The PDK used here is ASAP7 with modified .lib files: the timing, capacitance and power values were changed, while the .lef, .gds and wire RC files are unchanged. All results below are for the modified .lib, and differ from what the original PDK gives.

`config.mk`:
```
export PLATFORM = asap7
export DESIGN_NAME = clk_freq_meter
export DESIGN_NICKNAME = d
export VERILOG_FILES = /design/src/rtl/clk_meter_pkg.sv /design/src/rtl/sync_edge_det.sv /design/src/rtl/clk_freq_meter.sv
export SDC_FILE = /design/constraint.sdc
export NUM_CORES = 1
export LEC_CHECK = 0
export BUFFER_PORTS_ARGS = -buffer_cell BUFx2_ASAP7_75t_R
export CAP_MARGIN = 10
export CORE_ASPECT_RATIO = 0.7
export CORE_MARGIN = 2
export CORE_UTILIZATION = 55
export CORNER = TC
export DETAILED_ROUTE_END_ITERATION = 7
export GPL_TIMING_DRIVEN = 0
export PLACE_DENSITY = 0.75
export SETUP_SLACK_MARGIN = 15.0
export SLEW_MARGIN = 20
export SYNTH_ARGS = -nofsm -noshare
export SYNTH_HDL_FRONTEND = slang
export SYNTH_HIERARCHICAL = 1
export SYNTH_MINIMUM_KEEP_SIZE = 0
export SYNTH_SLANG_ARGS = --single-unit
export TC_NLDM_LIB_FILES = /design/modified/asap7sc7p5t_AO_RVT_TT_nldm_211120.lib /design/modified/asap7sc7p5t_INVBUF_RVT_TT_nldm_220122.lib /design/modified/asap7sc7p5t_OA_RVT_TT_nldm_211120.lib /design/modified/asap7sc7p5t_SIMPLE_RVT_TT_nldm_211120.lib /design/modified/asap7sc7p5t_SEQ_RVT_TT_nldm_220123.lib
```
`constraint.sdc`:
```
# times in ps, capacitances in fF
create_clock -name i_clk_50MHz -period 500 [get_ports i_clk_50MHz]
set_input_delay 25 -clock i_clk_50MHz [delete_from_list [all_inputs] [get_ports i_clk_50MHz]]
set_output_delay 25 -clock i_clk_50MHz [all_outputs]
set_load 2 [all_outputs]
```
`src/rtl/clk_meter_pkg.sv`:
```
// Shared defaults and FSM encoding for the clock frequency meter family.
package clk_meter_pkg;

  localparam int GATE_CYCLES_DEF = 500_000;
  localparam int CNT_W_DEF       = 16;
  localparam int LOST_CYCLES_DEF = 25_000;

  localparam logic ST_SETTLE = 1'b0;
  localparam logic ST_RUN    = 1'b1;

endpackage

```
`src/rtl/sync_edge_det.sv`:
```
// Three-flop synchronizer for an asynchronous input plus a one-cycle rising-edge pulse.
module sync_edge_det (
  input  logic i_clk,
  input  logic i_rst,
  input  logic i_async,
  output logic o_rise
);

  logic r_s1;
  logic r_s2;
  logic r_s3;

  always_ff @(posedge i_clk or posedge i_rst) begin
    if (i_rst) begin
      r_s1 <= 1'b0;
      r_s2 <= 1'b0;
      r_s3 <= 1'b0;
    end else begin
      r_s1 <= i_async;
      r_s2 <= r_s1;
      r_s3 <= r_s2;
    end
  end

  // r_s1 may go metastable; the edge is taken only from the settled stages.
  assign o_rise = r_s2 & ~r_s3;

endmodule

```
`src/rtl/clk_freq_meter.sv`:
```
// Counts rising edges of an asynchronous input over a fixed gate window and publishes the count.
// SETTLE: first window counts but does not publish | RUN: publish at every window end.
module clk_freq_meter
  import clk_meter_pkg::*;
#(
  parameter int GATE_CYCLES = GATE_CYCLES_DEF,
  parameter int CNT_W       = CNT_W_DEF,
  parameter int LOST_CYCLES = LOST_CYCLES_DEF
) (
  input  logic             i_clk_50MHz,
  input  logic             i_rst,
  input  logic             i_sig_in,
  output logic [CNT_W-1:0] o_freq_count,
  output logic             o_count_valid,
  output logic             o_overflow,
  output logic             o_sig_lost
);

  localparam int GW = (GATE_CYCLES > 1) ? $clog2(GATE_CYCLES) : 1;
  localparam int LW = (LOST_CYCLES > 1) ? $clog2(LOST_CYCLES) : 1;
  localparam logic [GW-1:0] GATE_LAST = GW'(GATE_CYCLES - 1);
  localparam logic [LW-1:0] LOST_LAST = LW'(LOST_CYCLES - 1);

  logic             w_edge;
  logic             w_at_max;
  logic             w_win_end;
  logic [CNT_W-1:0] w_final;

  logic             r_state;
  logic [GW-1:0]    r_gate_ctr;
  logic [CNT_W-1:0] r_edge_ctr;
  logic             r_ovf_acc;
  logic [LW-1:0]    r_idle_ctr;

  sync_edge_det u_sync (
    .i_clk   (i_clk_50MHz),
    .i_rst   (i_rst),
    .i_async (i_sig_in),
    .o_rise  (w_edge)
  );

  assign w_at_max  = &r_edge_ctr;
  assign w_win_end = (r_gate_ctr == GATE_LAST);
  // An edge in the window's last cycle still belongs to that window.
  assign w_final   = (w_edge && !w_at_max) ? r_edge_ctr + CNT_W'(1) : r_edge_ctr;

  always_ff @(posedge i_clk_50MHz or posedge i_rst) begin
    if (i_rst) begin
      r_gate_ctr <= '0;
    end else if (w_win_end) begin
      r_gate_ctr <= '0;
    end else begin
      r_gate_ctr <= r_gate_ctr + GW'(1);
    end
  end

  always_ff @(posedge i_clk_50MHz or posedge i_rst) begin
    if (i_rst) begin
      r_state       <= ST_SETTLE;
      r_edge_ctr    <= '0;
      r_ovf_acc     <= 1'b0;
      o_freq_count  <= '0;
      o_overflow    <= 1'b0;
      o_count_valid <= 1'b0;
    end else begin
      o_count_valid <= 1'b0;
      if (w_win_end) begin
        r_edge_ctr <= '0;
        r_ovf_acc  <= 1'b0;
        if (r_state == ST_RUN) begin
          o_freq_count  <= w_final;
          o_overflow    <= r_ovf_acc | (w_edge & w_at_max);
          o_count_valid <= 1'b1;
        end else begin
          r_state <= ST_RUN;
        end
      end else if (w_edge) begin
        if (w_at_max) begin
          r_ovf_acc <= 1'b1;
        end else begin
          r_edge_ctr <= r_edge_ctr + CNT_W'(1);
        end
      end
    end
  end

  always_ff @(posedge i_clk_50MHz or posedge i_rst) begin
    if (i_rst) begin
      r_idle_ctr <= '0;
      o_sig_lost <= 1'b0;
    end else if (w_edge) begin
      r_idle_ctr <= '0;
      o_sig_lost <= 1'b0;
    end else if (r_idle_ctr == LOST_LAST) begin
      o_sig_lost <= 1'b1;
    end else begin
      r_idle_ctr <= r_idle_ctr + LW'(1);
    end
  end

endmodule

```
`asap7_excerpts/config.mk`:
```
# Excerpt of asap7/config.mk
# The design's config.mk overrides what is set with ?=.
export DONT_USE_CELLS          = *x1p*_ASAP7* *xp*_ASAP7*
export DONT_USE_CELLS          += SDF* ICG*
export MIN_ROUTING_LAYER       ?= M2
export MIN_CLK_ROUTING_LAYER   ?= M4
export MAX_ROUTING_LAYER       ?= M7
```
`asap7_excerpts/tech.lef`:
```
# Excerpt of asap7/lef/asap7_tech_1x_201209.lef
LAYER M1
  TYPE ROUTING ;
  DIRECTION VERTICAL ;
  PITCH 0.036 ;
  WIDTH 0.018 ;
END M1
LAYER M2
  TYPE ROUTING ;
  DIRECTION HORIZONTAL ;
  WIDTH 0.018 ;
  PITCH 0.045 0.036 ;
END M2
LAYER M3
  TYPE ROUTING ;
  DIRECTION VERTICAL ;
  PITCH 0.036 ;
  WIDTH 0.018 ;
END M3
LAYER M4
  TYPE ROUTING ;
  DIRECTION HORIZONTAL ;
  PITCH 0.048 ;
  WIDTH 0.024 ;
END M4
LAYER M5
  TYPE ROUTING ;
  DIRECTION VERTICAL ;
  PITCH 0.048 ;
  WIDTH 0.024 ;
END M5
LAYER M6
  TYPE ROUTING ;
  DIRECTION HORIZONTAL ;
  PITCH 0.064 ;
  WIDTH 0.032 ;
END M6
LAYER M7
  TYPE ROUTING ;
  DIRECTION VERTICAL ;
  PITCH 0.064 ;
  WIDTH 0.032 ;
  TYPE ROUTING ;
  DIRECTION VERTICAL ;
END M7
# Excerpt of asap7/lef/asap7sc7p5t_28_R_1x_220121a.lef
SITE asap7sc7p5t
  CLASS CORE ;
  SIZE 0.054 BY 0.270 ;
END asap7sc7p5t
```
`asap7_excerpts/setRC.tcl`:
```
# Excerpt of asap7/setRC.tcl
# kohm/um and fF/um, for estimates until the routed wires are extracted.
set_layer_rc -layer M2 -resistance 4.62311E-02 -capacitance 1.84542E-01
set_layer_rc -layer M3 -resistance 3.63251E-02 -capacitance 1.53955E-01
set_layer_rc -layer M4 -resistance 2.03083E-02 -capacitance 1.89434E-01
set_layer_rc -layer M5 -resistance 1.93005E-02 -capacitance 1.71593E-01
set_layer_rc -layer M6 -resistance 1.18619E-02 -capacitance 1.76146E-01
set_layer_rc -layer M7 -resistance 1.25311E-02 -capacitance 1.47030E-01
set_wire_rc -signal -resistance 3.23151E-02 -capacitance 1.73323E-01
set_wire_rc -clock -resistance 5.13971E-02 -capacitance 1.44549E-01
```
`asap7_excerpts/modified/cells.lib`:
```
/* modified .lib (not the original values) */
/* An excerpt, not the whole library; the values are the modified ones that the flow read. It holds,
   for a selection of cell families, the type with the most instances after synthesis. Some cells of
   the worst setup path after layout are included. Delay tables are given for some arcs of that
   path, cut to the rows and columns near its slews and loads. Where several tables fit an arc's
   edges, the slowest sets its delay; tables that set no delay on this path are left out. Further
   tables are examples, with their first few index points only. Units and nominal conditions, the
   same in each file, are given once. Everything else is left out. */
/* /design/modified/asap7sc7p5t_AO_RVT_TT_nldm_211120.lib (modified) */
library (asap7sc7p5t_AO_RVT_TT_nldm_211120) {
  delay_model : table_lookup;
  capacitive_load_unit (1,ff);
  leakage_power_unit : "1pW";
  time_unit : "1ps";
  voltage_unit : "1V";
  input_threshold_pct_fall : 50;
  input_threshold_pct_rise : 50;
  nom_voltage : 0.7;
  output_threshold_pct_fall : 50;
  output_threshold_pct_rise : 50;
  slew_lower_threshold_pct_fall : 10;
  slew_lower_threshold_pct_rise : 10;
  slew_upper_threshold_pct_fall : 90;
  slew_upper_threshold_pct_rise : 90;
  lu_table_template (delay_template_7x7_x1) {
    variable_1 : input_net_transition;
    variable_2 : total_output_net_capacitance;
  }
  cell (AO21x1_ASAP7_75t_R) {
    area : 0.08748;
    leakage_power () {
      value : 84.9331;
    }
    pin (Y) {
      direction : output;
      function : "(A1 * A2) + (B)";
      timing () {
        related_pin : "A1";
        timing_sense : positive_unate;
        timing_type : combinational;
        cell_rise (delay_template_7x7_x1) {
          index_1 ("5, 10");
          index_2 ("0.72, 1.44");
          values ( \
            "25.0745, 29.9959", \
            "26.7406, 31.6597" \
          );
        }
      }
    }
    pin (A1) {
      direction : input;
      capacitance : 0.606067;
    }
    pin (A2) {
      direction : input;
      capacitance : 0.621322;
    }
    pin (B) {
      direction : input;
      capacitance : 0.622103;
    }
  }
}
/* /design/modified/asap7sc7p5t_INVBUF_RVT_TT_nldm_220122.lib (modified) */
library (asap7sc7p5t_INVBUF_RVT_TT_nldm_211120) {
  lu_table_template (delay_template_7x7_x1) {
    variable_1 : input_net_transition;
    variable_2 : total_output_net_capacitance;
  }
  cell (BUFx2_ASAP7_75t_R) {
    area : 0.0729;
    pin (Y) {
      direction : output;
      function : "A";
      timing () {
        related_pin : "A";
        timing_sense : positive_unate;
        timing_type : combinational;
        cell_fall (delay_template_7x7_x1) {
          index_1 ("10, 20");
          index_2 ("5.76, 11.52");
          values ( \
            "42.1624, 56.4869", \
            "47.3829, 61.8584" \
          );
        }
      }
    }
    pin (A) {
      direction : input;
      capacitance : 0.502222;
    }
  }
  cell (BUFx3_ASAP7_75t_R) {
    area : 0.08748;
    leakage_power () {
      value : 173.941;
    }
    pin (Y) {
      direction : output;
      function : "A";
    }
    pin (A) {
      direction : input;
      capacitance : 0.591815;
    }
  }
  cell (INVx1_ASAP7_75t_R) {
    area : 0.04374;
    leakage_power () {
      value : 41.4386;
    }
    pin (Y) {
      direction : output;
      function : "!A";
    }
    pin (A) {
      direction : input;
      capacitance : 0.644725;
    }
  }
  cell (INVx4_ASAP7_75t_R) {
    area : 0.08748;
    pin (Y) {
      direction : output;
      function : "!A";
      timing () {
        related_pin : "A";
        timing_sense : negative_unate;
        timing_type : combinational;
        cell_rise (delay_template_7x7_x1) {
          index_1 ("10, 20, 40");
          index_2 ("2.88, 5.76");
          values ( \
            "12.6409, 17.0669", \
            "16.8238, 22.5739", \
            "22.5958, 30.5118" \
          );
        }
      }
    }
    pin (A) {
      direction : input;
      capacitance : 2.42991;
    }
  }
}
/* /design/modified/asap7sc7p5t_OA_RVT_TT_nldm_211120.lib (modified) */
library (asap7sc7p5t_OA_RVT_TT_nldm_211120) {
  lu_table_template (delay_template_7x7_x1) {
    variable_1 : input_net_transition;
    variable_2 : total_output_net_capacitance;
  }
  cell (OA21x2_ASAP7_75t_R) {
    area : 0.10206;
    leakage_power () {
      value : 186.713;
    }
    pin (Y) {
      direction : output;
      function : "(A1 * B) + (A2 * B)";
      timing () {
        related_pin : "A1";
        timing_sense : positive_unate;
        timing_type : combinational;
        cell_rise (delay_template_7x7_x1) {
          index_1 ("5, 10, 20");
          index_2 ("1.44, 2.88");
          values ( \
            "29.0282, 34.1035", \
            "31.1212, 36.1931", \
            "35.6769, 40.6718" \
          );
        }
      }
    }
    pin (A1) {
      direction : input;
      capacitance : 0.54359;
    }
    pin (A2) {
      direction : input;
      capacitance : 0.573193;
    }
    pin (B) {
      direction : input;
      capacitance : 0.561201;
    }
  }
}
/* /design/modified/asap7sc7p5t_SIMPLE_RVT_TT_nldm_211120.lib (modified) */
library (asap7sc7p5t_SIMPLE_RVT_TT_nldm_211120) {
  lu_table_template (delay_template_7x7_x1) {
    variable_1 : input_net_transition;
    variable_2 : total_output_net_capacitance;
  }
  power_lut_template (power_template_7x7_x1) {
    variable_1 : input_transition_time;
    variable_2 : total_output_net_capacitance;
  }
  cell (AND2x2_ASAP7_75t_R) {
    area : 0.08748;
    leakage_power () {
      value : 101.854;
    }
    pin (Y) {
      direction : output;
      function : "(A * B)";
      internal_power () {
        related_pin : "B";
        rise_power (power_template_7x7_x1) {
          index_1 ("5, 10");
          index_2 ("1.44, 2.88, 5.76");
          values ( \
            "0.206614, 0.215968, 0.225546", \
            "0.202624, 0.211875, 0.221672" \
          );
        }
      }
    }
    pin (A) {
      direction : input;
      capacitance : 0.463993;
    }
    pin (B) {
      direction : input;
      capacitance : 0.505269;
    }
  }
  cell (AND2x4_ASAP7_75t_R) {
    area : 0.1458;
    pin (Y) {
      direction : output;
      function : "(A * B)";
      timing () {
        related_pin : "B";
        timing_sense : positive_unate;
        timing_type : combinational;
        cell_rise (delay_template_7x7_x1) {
          index_1 ("20, 40");
          index_2 ("2.88, 5.76");
          values ( \
            "28.0525, 32.3378", \
            "33.9271, 38.3197" \
          );
        }
      }
    }
    pin (A) {
      direction : input;
      capacitance : 0.981907;
    }
    pin (B) {
      direction : input;
      capacitance : 0.94696;
    }
  }
  cell (NAND2x1_ASAP7_75t_R) {
    area : 0.08748;
    leakage_power () {
      value : 72.9884;
    }
    pin (Y) {
      direction : output;
      function : "(!A) + (!B)";
      timing () {
        related_pin : "A";
        timing_sense : negative_unate;
        timing_type : combinational;
        cell_rise (delay_template_7x7_x1) {
          index_1 ("5, 10");
          index_2 ("0.72, 1.44");
          values ( \
            "12.9714, 16.6766", \
            "15.1156, 18.9425" \
          );
        }
      }
    }
    pin (A) {
      direction : input;
      capacitance : 0.732735;
    }
    pin (B) {
      direction : input;
      capacitance : 0.732845;
    }
  }
  cell (NOR2x1_ASAP7_75t_R) {
    area : 0.08748;
    leakage_power () {
      value : 47.5964;
    }
    pin (Y) {
      direction : output;
      function : "(!A * !B)";
      timing () {
        related_pin : "A";
        timing_sense : negative_unate;
        timing_type : combinational;
        cell_rise (delay_template_7x7_x1) {
          index_1 ("5, 10, 20");
          index_2 ("0.72, 1.44, 2.88");
          values ( \
            "18.0425, 23.4967, 34.2416", \
            "20.9655, 26.4628, 37.2636", \
            "25.6065, 31.7235, 42.5822" \
          );
        }
      }
    }
    pin (A) {
      direction : input;
      capacitance : 0.831129;
    }
    pin (B) {
      direction : input;
      capacitance : 0.844259;
    }
  }
  cell (OR3x1_ASAP7_75t_R) {
    area : 0.08748;
    leakage_power () {
      value : 59.2719;
    }
    pin (Y) {
      direction : output;
      function : "(A) + (B) + (C)";
      timing () {
        related_pin : "A";
        timing_sense : positive_unate;
        timing_type : combinational;
        cell_fall (delay_template_7x7_x1) {
          index_1 ("20, 40, 80");
          index_2 ("0.72, 1.44");
          values ( \
            "37.9596, 42.5509", \
            "44.964, 49.6591", \
            "55.4193, 60.226" \
          );
        }
      }
    }
    pin (A) {
      direction : input;
      capacitance : 0.467292;
    }
    pin (B) {
      direction : input;
      capacitance : 0.436919;
    }
    pin (C) {
      direction : input;
      capacitance : 0.437145;
    }
  }
  cell (TIEHIx1_ASAP7_75t_R) {
    area : 0.04374;
    leakage_power () {
      value : 0.57871;
    }
    pin (H) {
      direction : output;
      function : "1";
    }
  }
  cell (XNOR2x2_ASAP7_75t_R) {
    area : 0.16038;
    leakage_power () {
      value : 122.999;
    }
    pin (Y) {
      direction : output;
      function : "(A * B) + (!A * !B)";
      internal_power () {
        related_pin : "B";
        when : "!A";
        rise_power (power_template_7x7_x1) {
          index_1 ("5, 10");
          index_2 ("1.44, 2.88");
          values ( \
            "0.489691, 0.497529", \
            "0.485732, 0.493245" \
          );
        }
      }
    }
    pin (A) {
      direction : input;
      capacitance : 0.855936;
    }
    pin (B) {
      direction : input;
      capacitance : 0.827506;
    }
  }
  cell (XOR2x2_ASAP7_75t_R) {
    area : 0.16038;
    pin (Y) {
      direction : output;
      function : "(A * !B) + (!A * B)";
      timing () {
        related_pin : "B";
        timing_sense : negative_unate;
        timing_type : combinational;
        when : "A";
        cell_rise (delay_template_7x7_x1) {
          index_1 ("20, 40, 80");
          index_2 ("1.44, 2.88");
          values ( \
            "42.6455, 46.9283", \
            "49.2857, 53.6429", \
            "58.7618, 63.0422" \
          );
        }
      }
    }
    pin (A) {
      direction : input;
      capacitance : 0.810337;
    }
    pin (B) {
      direction : input;
      capacitance : 0.855387;
    }
  }
}
/* /design/modified/asap7sc7p5t_SEQ_RVT_TT_nldm_220123.lib (modified) */
library (asap7sc7p5t_SEQ_RVT_TT_nldm_220123) {
  lu_table_template (delay_template_7x7) {
    variable_1 : input_net_transition;
    variable_2 : total_output_net_capacitance;
  }
  power_lut_template (passive_power_template_7x1) {
    variable_1 : input_transition_time;
  }
  cell (DFFASRHQNx1_ASAP7_75t_R) {
    area : 0.37908;
    leakage_power () {
      value : 328.953;
    }
    pin (QN) {
      direction : output;
      function : "IQN";
      timing () {
        related_pin : "CLK";
        timing_sense : non_unate;
        timing_type : rising_edge;
        cell_fall (delay_template_7x7) {
          index_1 ("20, 40, 80");
          index_2 ("1.44, 2.88");
          values ( \
            "69.5386, 79.5368", \
            "75.7701, 85.7713", \
            "84.8101, 94.8142" \
          );
        }
      }
    }
    pin (CLK) {
      direction : input;
      capacitance : 0.486044;
      internal_power () {
        when : "(!D * !RESETN * !SETN * !QN)";
        rise_power (passive_power_template_7x1) {
          index_1 ("5, 10");
          values ( \
            "0.325757, 0.322212" \
          );
        }
      }
    }
    pin (D) {
      direction : input;
      capacitance : 0.589763;
    }
    pin (RESETN) {
      direction : input;
      capacitance : 0.776779;
    }
    pin (SETN) {
      direction : input;
      capacitance : 1.13342;
    }
    ff (IQN,IQNN) {
      clear : "!SETN";
      clocked_on : "CLK";
      next_state : "!D";
      preset : "!RESETN";
    }
  }
}
```
(results with the modified .lib)
== The excerpt's cells in the synthesized netlist ==
Instances and area
  DFFASRHQNx1: count 74, area 28.052 um^2
  INVx1: count 44, area 1.925 um^2
  AND2x2: count 33, area 2.887 um^2
  NAND2x1: count 18, area 1.575 um^2
  OR3x1: count 18, area 1.575 um^2
  OA21x2: count 16, area 1.633 um^2
  XNOR2x2: count 14, area 2.245 um^2
  XOR2x2: count 13, area 2.085 um^2
  NOR2x1: count 11, area 0.962 um^2
  BUFx3: count 7, area 0.612 um^2
  AO21x1: count 6, area 0.525 um^2
  BUFx2: count 5, area 0.364 um^2
  TIEHIx1: count 2, area 0.087 um^2
  AND2x4: count 1, area 0.146 um^2
  INVx4: count 1, area 0.087 um^2
  types not in the excerpt (15): count 75, area 8.209 um^2
  all cells: count 338, area 52.969 um^2

== Slew, load and delay along the final worst setup path ==
Extracted parasitics: loads include the wires, and delays are computed at the effective capacitance, not at the whole load.
Launch
  path type: flip-flop to flip-flop
  launch clock arrival: 97.4 ps
Arc by arc
  DFFASRHQNx1: pins CLK->QN, edge in and out rise->fall, wire delay to the input 0.0 ps, input transition 34.8 ps, load 2.45 fF, arc delay 81.1 ps, arrival at the output 178.5 ps
  INVx4: pins A->Y, edge in and out fall->rise, wire delay to the input 0.1 ps, input transition 39.1 ps, load 1.82 fF, arc delay 19.4 ps, arrival at the output 198.0 ps
  AND2x4: pins B->Y, edge in and out rise->rise, wire delay to the input 0.1 ps, input transition 21.0 ps, load 1.63 fF, arc delay 26.4 ps, arrival at the output 224.5 ps
  BUFx3: pins A->Y, edge in and out rise->rise, wire delay to the input 0.4 ps, input transition 10.9 ps, load 7.88 fF, arc delay 39.5 ps, arrival at the output 264.3 ps
  INVx2: pins A->Y, edge in and out rise->fall, wire delay to the input 0.9 ps, input transition 41.5 ps, load 6.39 fF, arc delay 38.5 ps, arrival at the output 303.7 ps
  OR3x1: pins A->Y, edge in and out fall->fall, wire delay to the input 0.5 ps, input transition 46.7 ps, load 0.59 fF, arc delay 45.8 ps, arrival at the output 350.0 ps
  BUFx2: pins A->Y, edge in and out fall->fall, wire delay to the input 0.0 ps, input transition 15.0 ps, load 6.51 fF, arc delay 46.0 ps, arrival at the output 396.0 ps
  OR4x1: pins D->Y, edge in and out fall->fall, wire delay to the input 1.4 ps, input transition 41.2 ps, load 2.32 fF, arc delay 65.4 ps, arrival at the output 462.8 ps
  XOR2x2: pins B->Y, edge in and out fall->rise, wire delay to the input 0.2 ps, input transition 34.0 ps, load 1.27 fF, arc delay 46.7 ps, arrival at the output 509.8 ps
  OA21x2: pins A1->Y, edge in and out rise->rise, wire delay to the input 0.1 ps, input transition 14.0 ps, load 0.73 fF, arc delay 30.4 ps, arrival at the output 540.4 ps
End of the path
  data arrival time: 540.4 ps
  data required time: 578.7 ps
  setup slack: 38.3 ps

(results with the modified .lib)
==> flow_summary_export.csv <==
group,metric,value,unit
sta,finalSetupTns,0,ps
route,post_drt_wl_per_cell,1.69,microns
sta,grt_setup_unrepaired,"false",
power_and_ir_drop,leakage,39.3,nW
floorplanning,dieArea,192,sq um
sta,fin_ws,38.3,ps
route,vias,3276,
sta,fmax,2170,MHz
final_layout,instances_no_fill,514,
synthesis,ys_ff_latch,74,
synthesis,synth.distinct_cells,30,
hold_path,hp-class,"input pin to flop",
setup_path,reg2reg_slack,38,ps
synthesis,syn_inst,338,
final_layout,num-fill-cells,471,
synthesis,yosys.area.top_type,"DFFASRHQNx1",
sta,finalCritPeriodShare,0.923,
synthesis,yosysSeqAreaShare,0.530,
setup_path,endpoint_kind,"flop",
setup_path,critical_path_required,579,ps
floorplanning,core-area,91.3,sq um
power_and_ir_drop,power_density,5010,mW/mm^2
synthesis,synth_top_area_share,0.530,
run_status,outcome,"complete, no violations",
synthesis,postSynthAreaPerCell,0.157,sq um
floorplanning,dieWidth,15.7,microns
final_layout,design_area,62.1,sq um
clock_network,clock_path_buffers,2,
placed_design,pre_cts_slack,22.9,ps
clock_network,path_clk_slew,35,ps
placed_design,port_buffers,21,
setup_path,critPathKind,"flop to flop",
sta,tightest_slew,74.2,ps
final_layout,antenna_cells,0,
floorplanning,io_pins,22,
sta,slew_viol_final,0,
global_routing,grt_pass1_wl,1460,microns
route,ant_nets,0,
route,drcViolationCount,0,
placed_design,gp_congestion,0.538,
clock_network,htreeDepth,3,
floorplanning,start_util,0.580,
synthesis,syn_area,53.0,sq um
clock_network,clock_latency,98,ps
clock_network,cts-root-buf,"BUFx4",
global_routing,grt_usage,0.0588,
floorplanning,die_h,12.2,microns
route,drt_wl_total,871,microns
clock_network,cts_tree,"done",
route,first_iter_violations,57,
clock_network,clock_sinks,74,
synthesis,yosys_warnings,33,
final_layout,nNetsFinal,454,
placed_design,hpwlAfterDp,648,microns
placed_design,placed_cells,491,
final_layout,drive_gt1_frac,0.331,
clock_network,cts_buffers,9,
synthesis,synth_area_leaders,"DFFASRHQNx1 53%, AND2x2 5.5%, XNOR2x2 4.2%, XOR2x2 3.9%, INVx1 3.6%",
global_routing,grt_max_degree,34,
route,via_per_inst,6.37,
setup_path,arrival,540,ps
setup_path,cp_max_fo,9,
final_layout,area_delta_synth_final,17.1,%
global_routing,gr-total-overflow,0,
sta,fin_skew,6.73,ps
route,drt_pass1_iterations,3,
job,drv_cap,0,
sta,final-setup-viol-count,0,
sta,relSlewSlack,0.768,
sta,min_period,462,ps
floorplanning,core.rowCount,29,
power_and_ir_drop,vdd_drop_max,2.03,mV
sta,hold_violations,0,
setup_path,cp-start-kind,"flop",
global_routing,grt_pass1_vias,3015,
placed_design,dpl-instance-area,60.0,sq um
-- flip-flops by register name, summed over array words and instances (netlist names) --
name,cells
o_count_valid,1
o_overflow,1
o_sig_lost,1
r_ovf_acc,1
u_sync/r_s1,1
u_sync/r_s2,1
r_idle_ctr,15
r_state,1
u_sync/r_s3,1
o_freq_count,16
r_edge_ctr,16
r_gate_ctr,19
-- per-stage QoR --
step,hold slack [ps],power [W],util
final,10.2,0.000311,0.679
after CTS,3.82,0.000313,0.679
after global routing,1.43,0.000322,0.679
after detailed placement,37.3,0.000210,0.657
after global placement,37.6,0.000207,0.650
after floorplan,12.6,0.000203,-
-- cell usage in the layout, fill, tap and decap left out, types with 14 or more instances in the layout --
cell / netlist / routed
DFFASRHQNx1: 74 / 74
TIEHIx1: 2 / 74
INVx1: 44 / 42
BUFx2: 5 / 35
AND2x2: 33 / 33
NAND2x1: 18 / 18
OR3x1: 18 / 18
OA21x2: 16 / 16
OR4x1: 15 / 15
XNOR2x2: 14 / 14
OAI21x1: 14 / 14
-- repair_timing --
| action | in CTS | in global routing |
|---|---|---|
| hold buffers | 7 | 0 |
| endpoints found under the hold margin | 25 | 0 |
| setup buffers | 0 | 0 |
| gates resized for setup | 1 | 0 |
| endpoints found under the setup margin | 1 | 0 |
-- layout make-up --
| type | count | area (sq um) | area share |
|---|---|---|---|
| clock buffers | 12 | 1.18 | 0.0190 |
| plain buffers | 13 | 1.09 | 0.0176 |
| well taps | 58 | 1.69 | 0.0273 |
| tie cells | 74 | 3.24 | 0.0522 |
| flip-flops and latches | 74 | 28.1 | 0.452 |
| clock inverters | 4 | 0.321 | 0.00517 |
| inverters | 46 | 2.14 | 0.0345 |
| repair buffers | 30 | 2.68 | 0.0432 |
| multi-input cells | 203 | 21.7 | 0.349 |
-- kinds of logic after synthesis --
kind of cell | Yosys count | synth area share
AND/OR/NAND/NOR | 130 | 0.231
flip-flops | 74 | 0.530
buffers and inverters | 59 | 0.0600
AO/OA/AOI/OAI | 46 | 0.0961
XOR/XNOR | 27 | 0.0818
other | 2 | 0.00165
-- Yosys cell counts --
| library cell | number |
|---|---|
| NOR2x1 | 11 |
| AND5x1 | 3 |
| XNOR2x2 | 14 |
| TIEHIx1 | 2 |
| AND4x1 | 3 |
| XOR2x2 | 13 |
| DFFASRHQNx1 | 74 |
| OR4x1 | 15 |
| AO21x2 | 1 |
| AOI21x1 | 3 |
| AND2x2 | 33 |
| INVx4 | 1 |
| NOR3x1 | 3 |
| AO31x2 | 1 |
| AND2x4 | 1 |
| OR2x2 | 4 |
| BUFx2 | 5 |
| OR3x1 | 18 |
| BUFx3 | 7 |
| NAND2x1 | 18 |
| OA211x2 | 4 |
| OA21x2 | 16 |
| OR5x1 | 8 |
| BUFx4f | 1 |
| OA22x2 | 1 |
| INVx1 | 44 |
| AND3x1 | 13 |
| OAI21x1 | 14 |
| AO21x1 | 6 |
| INVx3 | 1 |
-- report_power, final --
part | switching [W] | internal (W) | leakage (nW)
sequential | 0.0000116 | 0.000147 | 12.5
clock | 0.0000625 | 0.0000430 | 1.44
combinational | 0.0000216 | 0.0000257 | 25.3
total | 0.0000957 | 0.000215 | 39.3
-- per-layer routing --
layer / wire length, microns / vias to the layer above / GRT usage
M6: 0 / 0 / 0
M3: 428 / 179 / 0.112
M4: 89 / 23 / 0.0232
M2: 338 / 1811 / 0.137
M5: 13 / 0 / 0.0155
M7: 0 / - / 0
M1: - / 1263 / -
-- worst max-delay path: stages, from the launching register on --
cell,delay [ps]
DFFASRHQNx1,81
INVx4,19
AND2x4,26
BUFx3,39
INVx2,38
OR3x1,46
BUFx2,46
OR4x1,65
XOR2x2,47
OA21x2,30
-- worst paths after layout --
| path | startpoint | to | cells after the start |
|---|---|---|---|
| worst max-delay path | u_sync/r_s2 | o_freq_count[11] | 9 |
| worst min-delay path | i_sig_in | u_sync/r_s1 | 4 |
| worst max register to register | u_sync/r_s2 | o_freq_count[11] | 9 |
| worst min register to register | u_sync/r_s1 | u_sync/r_s2 | 1 |
| max in group asynchronous | i_rst | r_idle_ctr[6] | 7 |
| min in group asynchronous | i_rst | o_freq_count[15] | 5 |
Note: power is estimated with default switching activity, not from simulation.
